==> config.mk <==
export PLATFORM = ihp-sg13g2
export DESIGN_NAME = phy_rx
export DESIGN_NICKNAME = d
export VERILOG_FILES = /design/src/rtl/phy_rx.sv
export SDC_FILE = /design/constraint.sdc
export NUM_CORES = 1
export LEC_CHECK = 0
export ABC_AREA = 1
export BUFFER_PORTS_ARGS = -buffer_cell sg13g2_buf_2
export CAP_MARGIN = 20
export CORE_MARGIN = 35
export CORE_UTILIZATION = 54
export DETAILED_ROUTE_END_ITERATION = 10
export PLACE_DENSITY = 0.82
export RECOVER_POWER = 50
export SLEW_MARGIN = 40
export SYNTH_ARGS = -nofsm -noshare
export SYNTH_HDL_FRONTEND = slang
export SYNTH_SLANG_ARGS = --single-unit
==> constraint.sdc <==
create_clock -name clk_32f -period 1.46 [get_ports clk_32f]
set_input_delay 0.146 -clock clk_32f [delete_from_list [all_inputs] [get_ports clk_32f]]
set_output_delay 0.146 -clock clk_32f [all_outputs]
set_load 0.1 [all_outputs]
==> src/rtl/phy_rx.sv <==
// Serial receive side of the 4-lane PHY link: bit-hunts IDLE symbols, locks byte alignment, then
// rebuilds 4-byte frames onto lanes 0..3. Outputs update on the lane-3 LSB edge; no backpressure.
module phy_rx #(
    parameter int         BW         = 8,
    parameter logic [7:0] IDLE_BYTE  = 8'h7C,
    parameter logic [7:0] INV_BYTE   = 8'hBC,
    parameter int         SYNC_COUNT = 4
) (
    input  logic          clk_32f,
    input  logic          rst,
    input  logic          entrada_rx,
    output logic [BW-1:0] out0,
    output logic [BW-1:0] out1,
    output logic [BW-1:0] out2,
    output logic [BW-1:0] out3,
    output logic          valid_out0,
    output logic          valid_out1,
    output logic          valid_out2,
    output logic          valid_out3,
    output logic          IDLE_out,
    output logic          active_out
);

    localparam int BCW = (BW > 1) ? $clog2(BW) : 1;
    localparam int ICW = $clog2(SYNC_COUNT + 1);

    typedef enum logic [1:0] {
        SEARCH = 2'd0,
        ALIGN  = 2'd1,
        ACTIVE = 2'd2
    } state_t;

    state_t         state, state_n;
    logic [BW-2:0]  sr, sr_n;
    logic [BW-1:0]  nb;
    logic [BCW-1:0] bit_cnt, bit_cnt_n;
    logic [ICW-1:0] idle_cnt, idle_cnt_n;
    logic [1:0]     lane, lane_n;
    logic [BW-1:0]  buf0, buf1, buf2, buf0_n, buf1_n, buf2_n;
    logic           vbuf0, vbuf1, vbuf2, vbuf0_n, vbuf1_n, vbuf2_n;
    logic [BW-1:0]  out0_n, out1_n, out2_n, out3_n;
    logic           valid0_n, valid1_n, valid2_n, valid3_n;
    logic           idle_out_n, active_n;
    logic           byte_edge;
    logic           is_idle;
    logic [BCW-1:0] bit_cnt_inc;

    assign nb          = {sr, entrada_rx};
    assign sr_n        = nb[BW-2:0];
    assign byte_edge   = (bit_cnt == BCW'(BW - 1));
    assign is_idle     = (nb == BW'(IDLE_BYTE));
    assign bit_cnt_inc = byte_edge ? '0 : bit_cnt + BCW'(1);

    always_comb begin
        state_n    = state;
        bit_cnt_n  = bit_cnt;
        idle_cnt_n = idle_cnt;
        lane_n     = lane;
        buf0_n     = buf0;
        buf1_n     = buf1;
        buf2_n     = buf2;
        vbuf0_n    = vbuf0;
        vbuf1_n    = vbuf1;
        vbuf2_n    = vbuf2;
        out0_n     = out0;
        out1_n     = out1;
        out2_n     = out2;
        out3_n     = out3;
        valid0_n   = valid_out0;
        valid1_n   = valid_out1;
        valid2_n   = valid_out2;
        valid3_n   = valid_out3;
        idle_out_n = IDLE_out;
        active_n   = active_out;

        case (state)
            SEARCH: begin
                if (is_idle) begin
                    state_n    = ALIGN;
                    bit_cnt_n  = '0;
                    idle_cnt_n = ICW'(1);
                end
            end

            ALIGN: begin
                bit_cnt_n = bit_cnt_inc;
                if (byte_edge) begin
                    if (is_idle) begin
                        idle_cnt_n = idle_cnt + ICW'(1);
                        if (idle_cnt + ICW'(1) == ICW'(SYNC_COUNT)) begin
                            state_n    = ACTIVE;
                            active_n   = 1'b1;
                            idle_out_n = 1'b1;
                            lane_n     = 2'd0;
                        end
                    end else begin
                        // alignment guess was wrong: resume the bit-level hunt
                        state_n    = SEARCH;
                        idle_cnt_n = '0;
                        bit_cnt_n  = '0;
                    end
                end
            end

            ACTIVE: begin
                bit_cnt_n = bit_cnt_inc;
                if (byte_edge) begin
                    if (is_idle) begin
                        // an IDLE drops any partial frame and re-anchors the next byte on lane 0
                        idle_out_n = 1'b1;
                        lane_n     = 2'd0;
                        valid0_n   = 1'b0;
                        valid1_n   = 1'b0;
                        valid2_n   = 1'b0;
                        valid3_n   = 1'b0;
                    end else begin
                        idle_out_n = 1'b0;
                        lane_n     = lane + 2'd1;
                        case (lane)
                            2'd0: begin
                                buf0_n  = nb;
                                vbuf0_n = (nb != BW'(INV_BYTE));
                            end
                            2'd1: begin
                                buf1_n  = nb;
                                vbuf1_n = (nb != BW'(INV_BYTE));
                            end
                            2'd2: begin
                                buf2_n  = nb;
                                vbuf2_n = (nb != BW'(INV_BYTE));
                            end
                            default: begin
                                out0_n   = buf0;
                                out1_n   = buf1;
                                out2_n   = buf2;
                                out3_n   = nb;
                                valid0_n = vbuf0;
                                valid1_n = vbuf1;
                                valid2_n = vbuf2;
                                valid3_n = (nb != BW'(INV_BYTE));
                            end
                        endcase
                    end
                end
            end

            default: begin
                state_n = SEARCH;
            end
        endcase
    end

    always_ff @(posedge clk_32f) begin
        if (rst) begin
            state      <= SEARCH;
            sr         <= '0;
            bit_cnt    <= '0;
            idle_cnt   <= '0;
            lane       <= 2'd0;
            buf0       <= '0;
            buf1       <= '0;
            buf2       <= '0;
            vbuf0      <= 1'b0;
            vbuf1      <= 1'b0;
            vbuf2      <= 1'b0;
            out0       <= '0;
            out1       <= '0;
            out2       <= '0;
            out3       <= '0;
            valid_out0 <= 1'b0;
            valid_out1 <= 1'b0;
            valid_out2 <= 1'b0;
            valid_out3 <= 1'b0;
            IDLE_out   <= 1'b0;
            active_out <= 1'b0;
        end else begin
            state      <= state_n;
            sr         <= sr_n;
            bit_cnt    <= bit_cnt_n;
            idle_cnt   <= idle_cnt_n;
            lane       <= lane_n;
            buf0       <= buf0_n;
            buf1       <= buf1_n;
            buf2       <= buf2_n;
            vbuf0      <= vbuf0_n;
            vbuf1      <= vbuf1_n;
            vbuf2      <= vbuf2_n;
            out0       <= out0_n;
            out1       <= out1_n;
            out2       <= out2_n;
            out3       <= out3_n;
            valid_out0 <= valid0_n;
            valid_out1 <= valid1_n;
            valid_out2 <= valid2_n;
            valid_out3 <= valid3_n;
            IDLE_out   <= idle_out_n;
            active_out <= active_n;
        end
    end

endmodule

==> results of run 1 <==
[power by group]
| part | switching (µW) | internal [µW] |
|---|---|---|
| registers | 1.14 | 3040 |
| clock network | 587 | 854 |
| logic | 61.3 | 14.5 |
[per-layer routing]
metal,track usage,vias up,part of all wire
Metal1,-,1619,-
Metal2,0.130,1287,0.57
Metal3,0.0746,53,0.41
Metal4,0.000645,2,0.020
Metal5,0,-,0.0012
[per-stage QoR]
| stage | power, µW | setup TNS (ps) | instances | utilization | worst slack, ps |
|---|---|---|---|---|---|
| global route | 4680 | -19.9 | 581 | 0.677 | -5.87 |
| floorplan | 3120 | 0 | 481 | - | 420 |
| finish | 4560 | 0 | 581 | 0.677 | 86.1 |
| global placement | 3140 | 0 | 544 | 0.640 | 149 |
| detailed placement | 3140 | 0 | 544 | 0.640 | 38.6 |
| CTS | 4590 | 0 | 578 | 0.681 | 33.7 |
[state kept, by name, summed over array words and instances, names as in the netlist, 3 cells and up]
name / flops
buf0: 8
buf1: 8
buf2: 8
out0: 8
out1: 8
out2: 8
out3: 8
sr: 7
bit_cnt: 3
idle_cnt: 3
[worst max-delay path by stage]
stage,end,slack [ps],cells after the start,start
finish,out1[4],90,9,bit_cnt[0]
detailed placement,out1[1],40,8,bit_cnt[0]
global route,out3[3],-6,8,bit_cnt[0]
floorplan,out2[0],420,8,bit_cnt[0]
CTS,out0[3],30,8,bit_cnt[0]
global placement,out1[2],150,8,bit_cnt[0]
[cell usage in the layout, fill, tap and decap left out, drive strengths merged]
cell         count
dfrbpq          82
buf            102
o21ai            4
nand3            8
and2             1
nor2           136
inv             36
dlygate4sd3      3
xor2             1
nand2b           3
nand4            3
nor3            63
xnor2            1
nor2b            9
tiehi           82
nand2           32
a21oi           15
[final cells by class]
cell class | count | area share
clock buffers | 17 | 0.0461
clock inverters | 14 | 0.00896
inverters | 22 | 0.0166
multi-input cells | 276 | 0.305
flip-flops and latches | 82 | 0.472
tie cells | 82 | 0.0700
repair buffers | 88 | 0.0808
[cells by family after synthesis]
family | after synthesis | synth area share
AND/OR/NAND/NOR | 255 | 0.337
flip-flops | 82 | 0.564
buffers and inverters | 41 | 0.0695
AO/OA/AOI/OAI | 19 | 0.0250
XOR/XNOR | 2 | 0.00407
other | 1 | 0.00102
[critical path, stage by stage (launching register included)]
cell and delay [ps]:
dfrbpq_1 220, nand3_1 160, nor2_2 120, nand2_2 130
nor2_2 120, buf_1 100, buf_1 100, buf_1 140
nor2_1 70, nor3_2 80
[what timing repair did]
action,4_1_cts,5_1_grt
setup buffers,0,3
hold buffers,3,0
resized for setup,0,0
hold endpoints to repair,4,0
setup endpoints to repair,0,31
==> flow_summary.ini, run 1 <==
[final_layout]
stdcell_area_um2 = 8510
seqCellArea_um2 = 4020
drive_gt1_frac = 0.176
syn2layout_area_growth_pct = 19.4
antenna_cells = 0
fillers = 633
fin_nets = 572
multi_input_area_um2 = 2600

[grt]
antenna_found_initial = 0
grt.total_usage = 0.0499
grt_pass1_wl_mm = 19.7
grt_pass1_vias = 3091
overflow = 0
grt_max_degree = 17

[worst_setup_path]
crit_type = reg -> reg
worstPathRequired_ps = 1670
rrSetupSlack_ps = 90
end_kind = flip-flop
timing.rr.start = bit_cnt[0]
crit_fanout = 6
r2r_cells = 9
worstSetupStartpointType = flip-flop
worst-endpoint-arrival_ps = 1580
r2r_end = out1[4]

[yosys]
ys_ff_latch = 82
synth_ff_type = dfrbpq_1
synth_top_area_frac = 0.564
synthTopCellsByArea = dfrbpq_1 (56%), nor2_1 (10%), nor3_2 (7.3%)
synth.most_common_cell = nor2_1
synth.avg_cell_area_um2 = 17.8
ys_seq_area_frac = 0.564
ys_warn_count = 1
yosys-top-cells-count = nor2_1 (99), dfrbpq_1 (82), nor2_2 (37)
ys_types = 25
synth_area_um2 = 7130
synth_top_area_cell = dfrbpq_1
syn_inst = 400

[routing]
drtAntennaViolNets = 0
via_per_inst = 5.10
drtIter0Drc = 82
wl_mm = 12.2
wl_metal2_mm = 6.93
wl_metal4_um = 249
vias = 2961
dr.pass1.iters = 4
route.detailed.drc = 0
dr_wl_metal3_mm = 5.01
wl_per_cell_um = 21.0

[floorplanning]
core_um2 = 12600
die_area_um2 = 34200
die_y_um = 185
initial_core_util = 0.567
tap_cells = 0
fp-row-count = 29
ioPinCount = 41
die_w_um = 185

[clock_tree]
tritoncts = built
cts_sinks = 82
clk_path_buf_depth = 2
cts_buffers = 17
clk_pin_slew_worst_paths_ps = 30
clock_latency_ps = 330
htree_num_levels = 4
cts-root-buf = buf_4

[worst_hold_path]
hp-start = sr[0]
hold_end = sr[1]
hp-class = reg -> reg
min_path_cells = 2

[sta]
holdWs_ps = 288
drv_slew = 0
tightestPinTransition_ps = 443
relSlewSlack = 0.824
min_period_ps = 1370
setup_violations = 0
fin_skew_ps = 2.91
hold_viol_final = 0
period_share = 0.941
fmax_mhz = 728
fanout_violations = 1

[placed_design]
place.port_buffers = 40
place.gp.congestion = 0.495
dpl_cell_area_um2 = 8050
hpwl_mm = 9.51

[power_and_ir_drop]
leakage_uw = 0.294
peakVddDrop_uv = 4990
power_density_nw_per_um2 = 536

[job]
max-cap-violations = 0

[status]
violations = max-fanout violations
status = finished, violations left
(Power assumes the default switching activity.)
==> run 2, diff against run 1 <==
CORE_UTILIZATION = 55   (was 54)
PLACE_DENSITY = 0.84   (was 0.82)
==> run 2 against run 1 <==
The run still ends with max-fanout violations unresolved; sequential power about the same; setup slack improved by 35 ps; critical path depth unchanged; die area decreased by 1.1%; combinational power decreased by 7.9%; clock skew increased by 3.4 ps; final cell count decreased by 0.52%; critical endpoint is now buf1[7]; routed wire length increased by 1.7%; critical path type unchanged.
==> flow_summary.ini, run 2 (same netlist as run 1, synthesis figures left out) <==
[final_layout]
stdcell_area_um2 = 8480
stdcell_count = 578
final_cell_mix = nor2_1 (100), dfrbpq_1 (82), tiehi (82), buf_1 (75), nor2_2 (36)
drive_gt1_frac = 0.182
fin_nets = 569
antenna_cells = 0
syn2layout_area_growth_pct = 19.0
layout_commonest_cell = nor2_1

[clock_tree]
clk_pin_slew_worst_paths_ps = 40
clk_path_buf_depth = 2
htree_num_levels = 4
ctsHoldBuffers = 0
cts_sinks = 82
tritoncts = built
cts-root-buf = buf_4
clock_latency_ps = 340
cts_buffers = 17

[floorplanning]
tap_cells = 0
die_area_um2 = 33800
fp-row-count = 29
core_um2 = 12500
die_w_um = 184
ioPinCount = 41
initial_core_util = 0.571
die_y_um = 184

[sta]
setup_violations = 0
fin_skew_ps = 6.27
hold_viol_final = 0
tightestPinTransition_ps = 439
relSlewSlack = 0.825
rsz0062_at_grt = true
fmax_mhz = 747
fanout_violations = 1
drv_slew = 0
fin_ws_ps = 121
min_period_ps = 1340
period_share = 0.917

[power_and_ir_drop]
p_switching_uw = 662
power.internal_uw = 3910
power_density_nw_per_um2 = 539
p_clk_frac = 0.319
peakVddDrop_uv = 5650
switching_share = 0.145
comb_power_share = 0.015
seq_power_share = 0.666
leakage_uw = 0.286
finalPower_uw = 4570

[grt]
overflow = 0
grt_pass1_vias = 3023
antenna_found_initial = 0
grt_max_degree = 17
grt_pass1_wl_mm = 19.9
grt.total_usage = 0.0511

[worst_setup_path]
crit_fanout = 8
worstPathRequired_ps = 1670
worst-endpoint-arrival_ps = 1550
end_kind = flip-flop
worstSetupStartpointType = flip-flop
crit_type = reg -> reg

[placed_design]
place.port_buffers = 40
placedCellCount = 544
place.gp.congestion = 0.485
dpl_cell_area_um2 = 8050
dp_slack_ps = 78.8
hpwl_mm = 9.72

[job]
max-cap-violations = 0

[worst_hold_path]
hp-class = in -> reg

[status]
violations = max-fanout violations
status = finished, violations left

[routing]
dr.pass1.iters = 4
drtIter0Drc = 133
vias = 2960
wl_mm = 12.4
wl_per_cell_um = 21.5
via_per_inst = 5.12
route.detailed.drc = 0
drtAntennaViolNets = 0
-- run 2: cell types whose count changed in the layout (fill, tap and decap cells not counted), sizes merged --
cell / previous run / this run
dlygate4sd3: 3 / 0
-- run 2: stage by stage --
stage / hold slack, ps / setup TNS [ps] / utilization
after global routing: 2.63 / -4.15 / 0.680
after CTS: 4.37 / 0 / 0.683
final: 10.5 / 0 / 0.680
after detailed placement: 262 / 0 / 0.646
after floorplan: 225 / 0 / -
after global placement: 256 / 0 / 0.646
-- run 2: area by class of cell --
type                            count  area, µm²
Tie cell                           82        595
Fill cell                         627       3990
Inverter                           22        140
Clock buffer                       17        392
Multi-Input combinational cell    276       2600
Sequential cell                    82       4020
Timing Repair Buffer               85        660
Clock inverter                     14       76.2
-- run 2: path summary, 6_finish.rpt --
path | from | to | slack [ps] | cells past startpoint
setup / recovery | bit_cnt[0] | buf1[7] | 120 | 9
hold / removal | entrada_rx | sr[0] | 10 | 3
setup reg to reg | bit_cnt[0] | buf1[7] | 120 | 9
hold reg to reg | sr[0] | sr[1] | 280 | 2
-- run 2: power groups by stage --
stage | sequential [µW] | combinational, µW | clock (µW)
after floorplan | 3080 | 45.6 | 0
after global placement | 3070 | 65.5 | 0
after detailed placement | 3070 | 66.2 | 0
after CTS | 3040 | 66.4 | 1480
after global routing | 3040 | 79.6 | 1580
final | 3040 | 69.8 | 1460
-- run 2: critical path, cell delays in order, from the launching register on --
cell and delay [ps]:
dfrbpq_1 230, nand3_1 170, nor2_2 120, nand2_2 80, buf_1 120, nor2b_1 120, buf_1 110, buf_4 120
nor2_1 40, nor3_1 90
-- run 2: layer usage --
layer / routed length, µm / GRT usage
Metal5: 0 / 0
Metal3: 5240 / 0.0790
Metal2: 6780 / 0.131
Metal4: 387 / 0.000388
-- run 2: timing repair --
item | 4_1_cts | 5_1_grt
setup buffers | 0 | 3
gates resized for setup | 0 | 1
setup endpoints to repair | 0 | 45
==> run 3, diff against run 2 <==
CORE_UTILIZATION = 58   (was 55)
PLACE_DENSITY = 0.81   (was 0.84)
==> run 3 against run 2 <==
The run still ends with max-fanout violations unresolved; cell area down 0.64%; clock power about the same; total power down 0.25%; register-to-register slack better by 30 ps; clock-buffer cell count unchanged; critical endpoint is now out2[5]; largest cell class unchanged.
==> flow_summary.ini, run 3 (same netlist as run 1, synthesis figures left out) <==
[clock_tree]
cts_buffers = 17
cts_sinks = 82
clk_path_buf_depth = 2
htree_num_levels = 4
clock_latency_ps = 330
cts-root-buf = buf_4
cts_setup_buffers = 0
tritoncts = built
clk_pin_slew_worst_paths_ps = 40
ctsHoldBuffers = 0
ctsResizeCount = 0

[sta]
fanout_violations = 1
fmax_mhz = 762
tns_ps = 0
min_period_ps = 1310
tightestPinTransition_ps = 439
rsz0062_at_grt = false
relSlewSlack = 0.825
fin_skew_ps = 4.06
setup_violations = 0
drv_slew = 0
period_share = 0.899
hold_viol_final = 0

[worst_setup_path]
crit_path_frequent_cell = nor2_2
r2r_end = out2[5]
worstSetupStartpointType = flip-flop
path_cells = nand3_1 > nor2_2 > nand2_2 > nor2_2 > buf_8 > buf_1 > nor2_1 > nor3_2
max_stage_delay_ps = 220
slowest_stage = dfrbpq_1
rrSetupSlack_ps = 150
timing.rr.start = bit_cnt[0]
worst-endpoint-arrival_ps = 1520
end_kind = flip-flop
crit_family = simple AND/OR/NAND/NOR gates
r2r_cells = 8
crit_fanout = 7
crit_buf_inv = 2
crit_type = reg -> reg
worstPathRequired_ps = 1670

[status]
violations = max-fanout violations
status = finished, violations left

[floorplanning]
tap_cells = 0
initial_core_util = 0.610
core_um2 = 11700
die_w_um = 181
die_area_um2 = 32700
fp-row-count = 28
die_y_um = 181
ioPinCount = 41

[final_layout]
syn2layout_area_growth_pct = 18.2
stdcell_area_um2 = 8420
layout_commonest_cell = nor2_1
drive_gt1_frac = 0.182
fillers = 550
fin_nets = 561
final_cell_mix = nor2_1 (100), dfrbpq_1 (82), tiehi (82), buf_1 (69), nor2_2 (36)
antenna_cells = 0

[worst_hold_path]
min_path_cells = 3
hold_end = sr[0]
hp-class = in -> reg
hp-start = entrada_rx

[routing]
drtIter0Drc = 139
wl_metal4_um = 240
wl_per_cell_um = 20.8
vias = 2939
route.detailed.drc = 0
wl_metal2_mm = 6.81
dr_wl_metal3_mm = 4.81
via_per_inst = 5.16
wl_mm = 11.9
drtAntennaViolNets = 0
dr.pass1.iters = 4

[power_and_ir_drop]
p_switching_uw = 651
power_density_nw_per_um2 = 541
comb_power_share = 0.015
finalPower_uw = 4560
seq_power_share = 0.667
power.internal_uw = 3910
switching_share = 0.143
peakVddDrop_uv = 4490
leakage_uw = 0.245
p_clk_frac = 0.317

[grt]
grt.total_usage = 0.0505
grt_pass1_wl_mm = 19.4
antenna_found_initial = 0
grt_max_degree = 17
overflow = 0
grt_pass1_vias = 3082

[placed_design]
hpwl_mm = 9.28
dpl_cell_area_um2 = 8030
place.port_buffers = 40
place.gp.congestion = 0.487

[job]
max-cap-violations = 0
-- run 3: worst max path at each step --
stage | start | endpoint | slack, ps | cells after the start
3_5_place_dp | bit_cnt[0] | out2[5] | 150 | 8
3_3_place_gp | entrada_rx | out3[1] | 230 | 12
6_report | bit_cnt[0] | out2[5] | 150 | 8
4_1_cts | bit_cnt[0] | out2[5] | 150 | 8
5_1_grt | bit_cnt[0] | valid_out0 | 20 | 8
2_1_floorplan | bit_cnt[0] | out2[0] | 420 | 8
-- run 3: worst min-delay path, cell delays in order --
cell and delay [ps]:
buf_2 110, inv_2 40, nor2_1 30
-- run 3: cell type report --
type                    count  area (µm²)  share of cell area
clock buffers              17         392              0.0465
clock inverters            14        76.2             0.00905
multi-input cells         276        2600               0.309
tie cells                  82         595              0.0706
inverters                  22         140              0.0166
repair buffers             77         602              0.0715
flip-flops and latches     82        4020               0.477
-- run 3: layer usage --
layer / vias to the layer above / part of all wire / track usage
Metal2: 1294 / 0.57 / 0.132
Metal5: - / 0.00017 / 0
Metal3: 49 / 0.41 / 0.0760
Metal1: 1594 / - / -
Metal4: 2 / 0.020 / 0
-- run 3: power groups by stage --
| stage | clock (µW) | sequential [µW] | combinational (µW) |
|---|---|---|---|
| final | 1450 | 3040 | 69.7 |
| after detailed placement | 0 | 3070 | 66.6 |
| after global placement | 0 | 3070 | 65.6 |
| after floorplan | 0 | 3080 | 45.6 |
| after global routing | 1560 | 3040 | 80.9 |
| after CTS | 1470 | 3040 | 66.7 |
-- run 3: through the flow --
stage / hold WS, ps / setup WS, ps / util / std cells
6_report: 21.5 / 147 / 0.721 / 570
5_1_grt: 5.56 / 23.9 / 0.721 / 570
4_1_cts: 5.55 / 149 / 0.727 / 570
3_5_place_dp: 271 / 154 / 0.687 / 539
3_3_place_gp: 263 / 232 / 0.687 / 539
2_1_floorplan: 225 / 420 / - / 481
